**src/rtl/load_store_unit_pkg.sv**
```systemverilog
// rtl/load_store_unit_pkg.sv - size/state encodings, lane constants and alignment helper for the LSU
package load_store_unit_pkg;

    localparam logic [1:0] SIZE_B = 2'b00;
    localparam logic [1:0] SIZE_H = 2'b01;
    localparam logic [1:0] SIZE_W = 2'b10;
    localparam logic [1:0] SIZE_X = 2'b11;

    localparam logic [1:0] ST_IDLE  = 2'b00;
    localparam logic [1:0] ST_READ  = 2'b01;
    localparam logic [1:0] ST_WRITE = 2'b10;
    localparam logic [1:0] ST_RESP  = 2'b11;

    localparam int          LANE_W    = 8;
    localparam logic [31:0] BYTE_MASK = 32'h0000_00FF;
    localparam logic [31:0] HALF_MASK = 32'h0000_FFFF;

    // Illegal size is folded in so one test covers every error response.
    function automatic logic misaligned(input logic [1:0] size, input logic [1:0] offset);
        case (size)
            SIZE_B:  misaligned = 1'b0;
            SIZE_H:  misaligned = offset[0];
            SIZE_W:  misaligned = (offset != 2'b00);
            default: misaligned = 1'b1;
        endcase
    endfunction

endpackage

```
**src/rtl/lsu_align.sv**
```systemverilog
// rtl/lsu_align.sv - load lane extract/extend and sub-word store lane merge
module lsu_align
    import load_store_unit_pkg::*;
(
    input  logic [1:0]  size,
    input  logic        is_unsigned,
    input  logic [1:0]  offset,
    input  logic [31:0] rd,
    input  logic [31:0] wdata,
    output logic [31:0] load_data,
    output logic [31:0] merged
);

    logic [4:0]  sh;
    logic [31:0] shifted;
    logic [31:0] mask;

    assign sh = {offset, 3'b000};

    always_comb begin
        shifted = rd >> sh;
        case (size)
            SIZE_B:  load_data = is_unsigned ? {24'b0, shifted[LANE_W-1:0]}
                                             : {{24{shifted[7]}}, shifted[LANE_W-1:0]};
            SIZE_H:  load_data = is_unsigned ? {16'b0, shifted[15:0]}
                                             : {{16{shifted[15]}}, shifted[15:0]};
            default: load_data = shifted;
        endcase
    end

    // A word access gets an all-ones mask, so merged equals wdata for word stores.
    always_comb begin
        case (size)
            SIZE_B:  mask = BYTE_MASK << sh;
            SIZE_H:  mask = HALF_MASK << sh;
            default: mask = '1;
        endcase
        merged = (rd & ~mask) | ((wdata << sh) & mask);
    end

endmodule

```
**src/rtl/load_store_unit.sv**
```systemverilog
// rtl/load_store_unit.sv - data-memory initiator FSM; sub-word access built only with LSU_SUBWORD_EN
module load_store_unit
    import load_store_unit_pkg::*;
#(
    parameter int DATA_W = 32,
    parameter int ADDR_W = 32
) (
    input  logic              clk,
    input  logic              rst,
    input  logic              req_valid,
    output logic              req_ready,
    input  logic              req_we,
    input  logic [1:0]        req_size,
    input  logic              req_unsigned,
    input  logic [ADDR_W-1:0] req_addr,
    input  logic [DATA_W-1:0] req_wdata,
    output logic              rsp_valid,
    input  logic              rsp_ready,
    output logic [DATA_W-1:0] rsp_rdata,
    output logic              rsp_err,
    output logic              mem_we,
    output logic [ADDR_W-1:0] mem_a,
    output logic [DATA_W-1:0] mem_wd,
    input  logic [DATA_W-1:0] mem_rd
);

    logic [1:0]        state;
    logic              l_we;
    logic [ADDR_W-3:0] l_word;
    logic [DATA_W-1:0] l_wdata;
    logic [DATA_W-1:0] rdata_q;
    logic              err_q;

    logic              bad;
    logic              new_read;
    logic [DATA_W-1:0] load_data;
    logic [DATA_W-1:0] wd_word;

`ifdef LSU_SUBWORD_EN
    logic [1:0]        l_size;
    logic [1:0]        l_off;
    logic              l_uns;
    logic [DATA_W-1:0] cap_q;
    logic [DATA_W-1:0] align_rd;

    // Loads extract straight from mem_rd in READ; the store merge uses the captured word in WRITE.
    assign align_rd = (state == ST_READ) ? mem_rd : cap_q;

    lsu_align u_align (
        .size        (l_size),
        .is_unsigned (l_uns),
        .offset      (l_off),
        .rd          (align_rd),
        .wdata       (l_wdata),
        .load_data   (load_data),
        .merged      (wd_word)
    );

    assign bad      = misaligned(req_size, req_addr[1:0]);
    assign new_read = !req_we || (req_size != SIZE_W);
`else
    logic unused_cfg;

    assign unused_cfg = ^{req_size, req_unsigned};
    assign bad        = (req_addr[1:0] != 2'b00);
    assign new_read   = !req_we;
    assign load_data  = mem_rd;
    assign wd_word    = l_wdata;
`endif

    always_ff @(posedge clk or negedge rst) begin
        if (!rst) begin
            state   <= ST_IDLE;
            l_we    <= 1'b0;
            l_word  <= '0;
            l_wdata <= '0;
            rdata_q <= '0;
            err_q   <= 1'b0;
`ifdef LSU_SUBWORD_EN
            l_size  <= SIZE_W;
            l_off   <= 2'b00;
            l_uns   <= 1'b0;
            cap_q   <= '0;
`endif
        end else begin
            case (state)
                ST_IDLE: begin
                    if (req_valid) begin
                        l_we    <= req_we;
                        l_word  <= req_addr[ADDR_W-1:2];
                        l_wdata <= req_wdata;
                        rdata_q <= '0;
                        err_q   <= bad;
`ifdef LSU_SUBWORD_EN
                        l_size  <= req_size;
                        l_off   <= req_addr[1:0];
                        l_uns   <= req_unsigned;
`endif
                        if (bad)
                            state <= ST_RESP;
                        else if (new_read)
                            state <= ST_READ;
                        else
                            state <= ST_WRITE;
                    end
                end
                ST_READ: begin
`ifdef LSU_SUBWORD_EN
                    cap_q <= mem_rd;
`endif
                    if (l_we) begin
                        state <= ST_WRITE;
                    end else begin
                        rdata_q <= load_data;
                        state   <= ST_RESP;
                    end
                end
                ST_WRITE: state <= ST_RESP;
                ST_RESP:  if (rsp_ready) state <= ST_IDLE;
                default:  state <= ST_IDLE;
            endcase
        end
    end

    // Gating with rst keeps req_ready low while reset is held, not just after it.
    assign req_ready = (state == ST_IDLE) && rst;
    assign rsp_valid = (state == ST_RESP);
    assign rsp_rdata = (state == ST_RESP) ? rdata_q : '0;
    assign rsp_err   = (state == ST_RESP) && err_q;
    assign mem_we    = (state == ST_WRITE);
    assign mem_a     = (state == ST_READ || state == ST_WRITE) ? {2'b00, l_word} : '0;
    assign mem_wd    = (state == ST_WRITE) ? wd_word : '0;

endmodule

```
**config.mk**
```make
export PLATFORM = asap7
export DESIGN_NAME = load_store_unit
export DESIGN_NICKNAME = d
export VERILOG_FILES = /design/src/rtl/load_store_unit_pkg.sv /design/src/rtl/lsu_align.sv /design/src/rtl/load_store_unit.sv
export SDC_FILE = /design/constraint.sdc
export NUM_CORES = 1
export LEC_CHECK = 0
export BUFFER_PORTS_ARGS = -buffer_cell BUFx4_ASAP7_75t_R
export CORE_AREA = 1.2 1.2 15.6 15.8
export CORNER = WC
export CTS_BUF_LIST = BUFx8_ASAP7_75t_R
export DETAILED_ROUTE_END_ITERATION = 6
export DIE_AREA = 0 0 16.8 17
export PLACE_DENSITY_LB_ADDON = 0.15
export SLEW_MARGIN = 20
export SYNTH_ARGS = -nofsm -noshare
export SYNTH_HDL_FRONTEND = slang
export SYNTH_SLANG_ARGS = --single-unit
```
**constraint.sdc**
```tcl
# times in ps, capacitances in fF
create_clock -name clk -period 440 [get_ports clk]
set_clock_uncertainty 20 [all_clocks]
set_input_delay 0 -clock clk [delete_from_list [all_inputs] [get_ports clk]]
set_output_delay 0 -clock clk [all_outputs]
set_load 0.5 [all_outputs]
```
==> summary.txt, run 1 <==
Overflow after GRT = 0
CTS tree = done
Synth-to-Final Area Change = 69.3%
DR pass1 iterations = 4
Die Span X = 16.8 µm
Crit path depth = 5
GRT Overall Usage = 7.84%
DRC = 0
Cts bufs inserted = 9
Worst Path Arrival = 423 ps
Max incr delay on CP = 111 ps
Drt initial violations = 92
Root Driver = BUFx8
M3 Resource Use GR = 15.0%
Final hold violations = 0
Clock Pin Slew Worst Setup and Hold Paths = 29 ps
Worst setup SP type = register
Crit path max-delay family = buffers and inverters
Setup violations, final = 1
Grt M4 use = 3.71%
Nets = 1,138
DP HPWL = 1230 µm
Total power draw = 1.27 mW
Syn Area/Cell = 0.160 µm²
Hold Crit Class = primary input to register
Number of global-route vias before repair = 5,937
Period minus WS final = 443 ps
Fill count = 996
Crit-path cells = BUFx2 > XNOR2x2 > BUFx16f > NOR2x1 > BUFx4
Final worst slack = -2.54 ps
Synth Instances = 445
CP endpoint kind = primary output
Share of cells above drive strength 1 = 59.1%
Slew Limit Fails = 0
PwrDens = 10,500 nW/µm²
H-tree depth = 3
Clock Tree Buf Depth = 2
Worst slew pin tran = 183 ps
RSZ-0062 raised after global routing = yes
TNS Setup = -2.54 ps
Global placer's final weighted congestion = 0.526
Core area = 205 µm²
Synth cell types = 29
Critical path's slowest cell = DFFASRHQNx1
Fin crit share = 101%
Worst Reg2Reg Path Length in Cells = 5
Antenna cells = 0
IO buf count = 198
Peak fanout along the critical path = 30
FP Rows = 53
Initial Util = 34.7%
Pin count of the biggest net entering global routing = 59
Die ar. = 286 µm²
M2 Usage GRT = 16.4%
Violated checks = setup timing
Status = finished with violations
Die height = 17 µm
Hold path depth = 4
Clock Sinks = 98
GRT Max-Usage Layer = M2
Worst skew pair latency = 78 ps
Critical path class = register to primary output
FMAX = 2.26 GHz
Per-cell routed wire length = 1.69 µm
First-pass GRT wire length = 2890 µm
Relative slew slack = 42.7%
Total number of vias = 6,399
Antenna Violating Nets Remaining = 0
Sum of buffers and inverters on the critical path = 3
Leakage = 1410 nW
Ys Warns = 1
Post-Syn Area = 71.0 µm²
Worst EP required = 420 ps
Worst VDD drop = 3.60 mV
Register area share after synthesis = 52.3%
I/O pin count = 204
Max Cap Violations = 0
DR vias/cell = 5.59
Seq cells post-synth = 98
Final WL = 1930 µm
metal layers:
layer  part of all wire (%)  wire length, µm
M2                       37              713
M3                       48              920
M4                      9.8              189
M5                      5.7              111
M6                        0                0
M7                        0                0
state kept, by name, indices dropped and copies added, names as in the netlist:
name / flops
l_word: 30
state: 2
err_q: 1
rdata_q: 32
l_wdata: 32
l_we: 1
worst register-to-register path: stages, from the launching register on:
cell         delay (ps)
DFFASRHQNx1         108
BUFx6f               41
BUFx6f               29
NAND3x2              22
OA21x2              104
AO22x2               72
layout make-up:
class | count | area (µm²) | area share [%]
clock inverter | 5 | 0.452 | 0.376
timing repair buffer | 514 | 44.4 | 36.9
tie | 100 | 4.37 | 3.64
clock buffer | 11 | 1.92 | 1.60
sequential | 98 | 37.1 | 30.9
tap | 106 | 3.09 | 2.57
multi-input combinational | 273 | 27.1 | 22.6
inverter | 38 | 1.71 | 1.42
through the flow:
step / std cells / utilization, % / setup WS (ps) / instance area, µm² / hold WS (ps)
detailed placement: 824 / 46.3 / 18.6 / 94.9 / 15.4
global route: 1145 / 58.7 / -1.58 / 120 / 3.50
finish: 1145 / 58.7 / -2.54 / 120 / 7.78
global placement: 824 / 46.3 / 22.3 / 94.9 / 14.4
CTS: 1016 / 53.8 / 1.09 / 110 / -56.4
floorplan: 543 / - / 106 / 75.3 / -48.2
path summary, 6_finish.rpt:
kind	start	endpoint	slack [ps]
worst max-delay path	state[0]	mem_a[1]	-3
max in group asynchronous	rst	l_word[4]	295
worst min-delay path	req_addr[1]	state[0]	8
worst min register to register	rdata_q[23]	rdata_q[23]	87
worst max register to register	state[1]	rdata_q[24]	16
min in group asynchronous	rst	l_wdata[2]	11
cells in the mapped netlist:
cell type / number / area [µm²]
AND3x1: 3 / 0.262
AND3x4: 1 / 0.204
AO21x1: 24 / 2.10
AO21x2: 40 / 4.08
AO22x1: 2 / 0.262
AO22x2: 30 / 4.37
AOI22x1: 1 / 0.146
BUFx12f: 6 / 1.57
BUFx2: 3 / 0.219
BUFx3: 7 / 0.612
BUFx4f: 1 / 0.117
BUFx6f: 17 / 2.48
DFFASRHQNx1: 98 / 37.1
INVx1: 36 / 1.57
INVx2: 1 / 0.0583
INVx3: 1 / 0.0729
NAND2x1: 3 / 0.262
NAND2x2: 1 / 0.146
NAND3x2: 1 / 0.292
NOR2x1: 156 / 13.6
NOR2x2: 2 / 0.292
OA21x2: 3 / 0.306
OA22x2: 1 / 0.146
OR2x2: 1 / 0.0875
OR2x4: 1 / 0.117
OR3x1: 2 / 0.175
TIEHIx1: 1 / 0.0437
TIELOx1: 1 / 0.0437
XNOR2x2: 1 / 0.160
timing repair:
item / 4_1_cts / 5_1_grt
hold endpoints to repair: 131 / 83
hold buffers: 171 / 125
resized for setup: 4 / 8
setup buffers: 5 / 2
setup endpoints to repair: 97 / 80
logic make-up (layout without fill, tap and decap cells):
logic type	after synthesis	after routing	synth area share (%)
AO/OA/AOI/OAI	101	101	16.1
AND/OR/NAND/NOR	171	171	21.8
flip-flops	98	98	52.3
buffers and inverters	72	568	9.45
other	2	100	0.123
XOR/XNOR	1	1	0.226
layout by cell type (no fill, tap or decap), drive strengths merged, types with 3 or more instances in the layout:
| master | n |
|---|---|
| OA21 | 3 |
| BUF | 525 |
| AO21 | 64 |
| INV | 43 |
| DFFASRHQN | 98 |
| NOR2 | 158 |
| AND3 | 4 |
| TIEHI | 98 |
| AO22 | 32 |
| NAND2 | 4 |
where the power goes:
part	switching, mW	leakage (nW)	total [mW]	internal (mW)
clock network	0.0746	43.7	0.146	0.0712
registers	0.0825	227	0.428	0.345
logic	0.270	1140	0.693	0.422
total	0.427	1410	1.27	0.838
Note: power is estimated with default switching activity, not from simulation.
==> run 2: changes to the inputs <==
--- a/config.mk
+++ b/config.mk
@@ -6,12 +6,13 @@
 export NUM_CORES = 1
 export LEC_CHECK = 0
 export BUFFER_PORTS_ARGS = -buffer_cell BUFx4_ASAP7_75t_R
-export CORE_AREA = 1.2 1.2 15.6 15.8
+export CORE_AREA = 1.2 1.2 16.2 16.4
 export CORNER = WC
 export CTS_BUF_LIST = BUFx8_ASAP7_75t_R
 export DETAILED_ROUTE_END_ITERATION = 6
-export DIE_AREA = 0 0 16.8 17
+export DIE_AREA = 0 0 17.4 17.6
 export PLACE_DENSITY_LB_ADDON = 0.15
+export RECOVER_POWER = 25
 export SLEW_MARGIN = 20
 export SYNTH_ARGS = -nofsm -noshare
 export SYNTH_HDL_FRONTEND = slang
==> run 2 against run 1 <==
Compared with the run above:
- die area grew 7.2%
- sequential power is essentially flat
- maximum frequency grew 5.5%
- core utilization shrank 4.9 points
- sequential share of layout area grew 0.17 points
- combinational power grew 9.2%
- critical path depth is the same
- clock-buffer cell count shrank 1
- the flow finishes with violations (slew limit)
- largest power group unchanged
==> summary.txt, run 2 (same netlist as run 1, synthesis figures left out) <==
Status = finished with violations
Violated checks = slew limit
Global placer's final weighted congestion = 0.504
Per-cell routed wire length = 1.67 µm
CP endpoint kind = primary output
Die height = 17.6 µm
Fill count = 1,187
Total power draw = 1.32 mW
Drt initial violations = 91
Final hold slack = 3.35 ps
Place WS = 28.4 ps
Peak fanout along the critical path = 18
Synth-to-Final Area Change = 68.3%
Final non-filler cell total = 1,144
Antenna Violating Nets Remaining = 0
Nets = 1,133
Share of cells above drive strength 1 = 58.7%
Worst r2r src = state[0]
DRC = 0
H-tree depth = 3
Routed length on M2 = 716 µm
Critical path class = register to primary output
TNS Setup = 0 ps
Total number of vias = 6,304
Initial Util = 32.0%
Overflow after GRT = 0
Slew Limit Fails = 75
DR pass1 iterations = 3
Placed cell area = 95.4 µm²
Final hold violations = 0
Design area = 120 µm²
Clock Tree Buf Depth = 2
Worst skew pair latency = 77 ps
Die ar. = 306 µm²
First-pass GRT wire length = 2840 µm
GRT Overall Usage = 7.21%
Root Driver = BUFx8
Antenna cells = 0
Final WL = 1910 µm
Critical path's slowest cell = DFFASRHQNx1
Fin util = 53.8%
Clock Pin Slew Worst Setup and Hold Paths = 26 ps
Fin crit share = 95.4%
Hold Crit Class = primary input to register
Die Span X = 17.4 µm
Pin count of the biggest net entering global routing = 75
FP Rows = 55
Relative slew slack = -57.7%
Max incr delay on CP = 111 ps
Commonest non-fill, non-tap cell in the layout = BUFx2
Cts bufs inserted = 9
Number of global-route vias before repair = 5,731
Leading registers by flop count = l_wdata (32), rdata_q (32), l_word (30)
I/O pin count = 204
Total length of routed M4 wires = 197 µm
DR vias/cell = 5.51
DP Cell Count = 831
FMAX = 2.38 GHz
IO buf count = 198
Period minus WS final = 420 ps
Reg-to-reg slack, setup = 23 ps
Worst setup path endpoint = mem_wd[15]
PwrDens = 11,100 nW/µm²
RSZ-0062 raised after global routing = no
DP HPWL = 1260 µm
Final worst slack = 20.4 ps
Worst setup SP type = register
Max Cap Violations = 0
Critical path launch point = state[0]
Commonest cells after routing, fill and taps aside = BUFx2 (297), BUFx4 (198), NOR2x1 (156)
Worst Reg2Reg Path Length in Cells = 6
Clock Sinks = 98
Worst VDD drop = 2.92 mV
Worst slew pin tran = 505 ps
Worst Path Arrival = 400 ps
Core area = 222 µm²
CTS tree = done
M3 routed WL = 885 µm
R2r endpoint = rdata_q[3]
Worst EP required = 420 ps
Crit-path cells = BUFx3 > NAND2x2 > BUFx10 > NOR2x1 > BUFx4
Setup violations, final = 0
Leakage = 1410 nW
## run 2: per-layer routing
layer | vias up | GRT usage [%] | part of all wire, %
M1 | 2473 | - | -
M2 | 3362 | 15.7 | 38
M3 | 359 | 13.2 | 46
M4 | 110 | 3.44 | 10
M5 | 0 | 3.27 | 5.6
M6 | 0 | 0 | 0
M7 | - | 0 | 0
## run 2: worst max-delay path: cells and delay by family (launching register included)
family | cells | cell delay, ps
buffers and inverters | 3 | 148
flip-flops | 1 | 111
AND/OR/NAND/NOR | 2 | 60
## run 2: how the worst min path moves through the flow
stage                             from     endpoint  slack (ps)  cells past startpoint
after floorplan                    rst        err_q         -48                      0
after global placement             rst  rdata_q[17]           5                      1
after detailed placement           rst  rdata_q[17]           5                      1
after CTS                 req_addr[26]   l_word[24]         -57                      2
after global routing      req_wdata[2]   l_wdata[2]         0.5                      4
final                     req_wdata[2]   l_wdata[2]           3                      4
## run 2: where the power goes
part	switching (mW)	internal [mW]	total [mW]
combinational	0.286	0.470	0.757
sequential	0.0824	0.346	0.428
clock	0.0714	0.0644	0.136
## run 2: cell type report
cell class	count	area, µm²	area share (%)
flip-flops and latches	98	37.1	31.1
tie cells	100	4.37	3.66
clock buffers	10	1.75	1.46
multi-input cells	273	27.1	22.7
repair buffers	509	43.8	36.7
inverters	38	1.71	1.43
well taps	110	3.21	2.68
clock inverters	6	0.408	0.342
## run 2: repair_timing
item / 4_1_cts / 5_1_grt
hold buffers: 171 / 122
gates resized for setup: 5 / 8
endpoints found under the hold margin: 122 / 42
setup buffers: 3 / 1
gates cloned: 0 / 0
endpoints found under the setup margin: 95 / 61
==> run 3: changes to the inputs <==
--- a/config.mk
+++ b/config.mk
@@ -12,8 +12,10 @@
 export DETAILED_ROUTE_END_ITERATION = 6
 export DIE_AREA = 0 0 17.4 17.6
 export PLACE_DENSITY_LB_ADDON = 0.15
-export RECOVER_POWER = 25
+export RECOVER_POWER = 100
 export SLEW_MARGIN = 20
 export SYNTH_ARGS = -nofsm -noshare
 export SYNTH_HDL_FRONTEND = slang
+export SYNTH_HIERARCHICAL = 1
+export SYNTH_MINIMUM_KEEP_SIZE = 0
 export SYNTH_SLANG_ARGS = --single-unit
==> run 3 against run 2 <==
Compared with the run above:
- the run still ends with slew limit unresolved
- cell area decreased by 0.40%
- critical path depth increased by 1
- highest routed layer unchanged
- largest cell class unchanged
- via count decreased by 0.16%
- total power decreased by 1.1%
==> summary.txt, run 3 <==
Die height = 17.6 µm
Most numerous cell in the Yosys netlist = NOR2x1
Commonest cells after routing, fill and taps aside = BUFx2 (298), BUFx4 (198), NOR2x1 (156)
Post-synth ARST share = 100%
Synth area leaders = DFFASRHQNx1 (52%), NOR2x1 (19%), AO22x2 (6.2%)
GRT Overall Usage = 7.21%
Switching share of power = 33.3%
Worst VDD drop = 2.91 mV
First-pass GRT wire length = 2840 µm
Fin crit share = 96.5%
I/O pin count = 204
Reg-to-reg slack, setup = 16 ps
Die ar. = 306 µm²
Clock Sinks = 98
Switching pwr = 0.435 mW
Clock Tree Buf Depth = 2
Crit-path cells = BUFx2 > NAND3x2 > OA21x2 > BUFx3 > AO22x1 > BUFx2
Violated checks = slew limit
H-tree depth = 3
Final hold violations = 0
Worst setup SP type = register
Synth cell types = 29
DRC = 0
Final hold slack = 3.33 ps
Critical path class = register to register
IO buf count = 198
Post-synth top area share = 52.3%
Leakage = 1390 nW
Post-synth top cells = NOR2x1 (156), DFFASRHQNx1 (98), AO21x2 (40)
R2r endpoint = rdata_q[3]
Hold endpoint = l_wdata[2]
Status = finished with violations
Peak fanout along the critical path = 13
Area of the multi-input gates = 26.8 µm²
Max Cap Violations = 0
Hold Crit Class = primary input to register
Hold Path Origin = req_wdata[2]
Worst Path Arrival = 452 ps
Register area share after synthesis = 52.3%
Worst Reg2Reg Path Length in Cells = 6
DP HPWL = 1260 µm
Logic pwr share = 56.8%
Storage cell area = 37.1 µm²
TNS Setup = 0 ps
Synth Instances = 445
RSZ-0062 raised after global routing = no
Slew Limit Fails = 75
Root Driver = BUFx8
Share of cells above drive strength 1 = 56.5%
Global placer's final weighted congestion = 0.504
Antenna Violating Nets Remaining = 0
PwrDens = 11,000 nW/µm²
Syn Area/Cell = 0.160 µm²
Placed cell area = 95.4 µm²
Cts bufs inserted = 9
Worst slew pin tran = 504 ps
Overflow after GRT = 0
CP endpoint kind = register
Internal = 0.869 mW
Worst EP required = 468 ps
Worst r2r src = state[0]
Clock Pin Slew Worst Setup and Hold Paths = 26 ps
Leading registers by flop count = l_wdata (32), rdata_q (32), l_word (30)
Clk network pwr share = 10.4%
Synth-to-Final Area Change = 67.7%
Nets = 1,133
Total number of vias = 6,294
Ys Warns = 32
FMAX = 2.36 GHz
Max incr delay on CP = 111 ps
Final non-filler cell total = 1,144
Final WL = 1910 µm
DR vias/cell = 5.50
Setup violations, final = 0
Period minus WS final = 424 ps
Hold path depth = 4
Number of global-route vias before repair = 5,731
Relative slew slack = -57.6%
Die Span X = 17.4 µm
DP Cell Count = 831
Per-cell routed wire length = 1.67 µm
Post-Syn Area = 71.0 µm²
Critical path's slowest cell = DFFASRHQNx1
Design area = 119 µm²
Antenna cells = 0
CP dominant cell by count = BUFx2
Fill count = 1,203
Core area = 222 µm²
CTS tree = done
Ys flop type = DFFASRHQNx1
Drt initial violations = 89
Seq cells post-synth = 98
FP Rows = 55
Initial Util = 32.0%
Pin count of the biggest net entering global routing = 75
Flop pwr share = 32.8%
Commonest non-fill, non-tap cell in the layout = BUFx2
Worst skew pair latency = 77 ps
Post-synth top area cell = DFFASRHQNx1
DR pass1 iterations = 3
-- run 3: changes by cell type in the layout (fill, tap and decap cells not counted) --
| cell | change |
|---|---|
| AO22x1 | +22 |
| AO22x2 | -22 |
| BUFx2 | +1 |
| BUFx3 | +1 |
| BUFx6f | -2 |
| INVx1 | +1 |
| INVx3 | -1 |
-- run 3: worst max path at each step --
stage	startpoint	end	slack, ps	cells past startpoint
global placement	state[0]	rdata_q[0]	34	4
floorplan	state[0]	rdata_q[12]	106	5
global route	state[0]	rdata_q[4]	2	6
CTS	state[0]	mem_a[18]	-1	5
finish	state[0]	rdata_q[3]	16	6
detailed placement	state[0]	rdata_q[31]	28	4
-- run 3: what timing repair did --
action,CTS,global route
hold buffers,171,122
gates resized for setup,5,8
pin swaps,0,0
endpoints found under the hold margin,122,42
setup endpoints to repair,95,61
setup buffers,3,1
-- run 3: layer usage --
layer  vias to the layer above  global-route usage, %  wire (µm)
M1                        2473                      -          -
M2                        3351                   15.7        716
M3                         360                   13.2        886
M4                         110                   3.44        196
M5                           0                   3.27        106
M6                           0                      0          0
M7                           -                      0          0
-- run 3: layout make-up --
cell class | instances | area share [%]
multi-input cells | 273 | 22.5
clock inverters | 6 | 0.343
tie cells | 100 | 3.67
clock buffers | 10 | 1.47
flip-flops and latches | 98 | 31.2
well taps | 110 | 2.69
repair buffers | 509 | 36.7
inverters | 38 | 1.41
-- run 3: critical path, delay by kind of cell, from the launching register on --
kind	cells	cell delay (ps)
AOI/OAI and AO/OA	2	98
and+or+nand+nor	1	30
buffers and inverters	3	134
DFF	1	111
-- run 3: cell families (layout without fill, tap and decap cells) --
group / count (synthesis) / in the layout / share of synthesized area [%]
flip-flops: 98 / 98 / 52.3
AO/OA/AOI/OAI: 101 / 101 / 16.1
XOR/XNOR: 1 / 1 / 0.226
buffers and inverters: 72 / 563 / 9.45
AND/OR/NAND/NOR: 171 / 171 / 21.8
other: 2 / 100 / 0.123
-- run 3: stage by stage --
| stage | power [mW] | setup slack [ps] | utilization [%] |
|---|---|---|---|
| floorplan | 0.834 | 106 | - |
| global placement | 1.03 | 34.0 | 42.9 |
| detailed placement | 1.03 | 28.4 | 42.9 |
| CTS | 1.26 | -0.987 | 49.7 |
| global route | 1.37 | 1.78 | 53.6 |
| finish | 1.31 | 15.6 | 53.6 |
-- run 3: power by group through the flow --
stage                     combinational, mW  sequential, mW  clock (mW)
after floorplan                       0.412           0.422           0
after global placement                0.594           0.432           0
after detailed placement              0.596           0.434           0
after CTS                             0.690           0.428       0.139
after global routing                  0.785           0.436       0.145
final                                 0.742           0.428       0.136
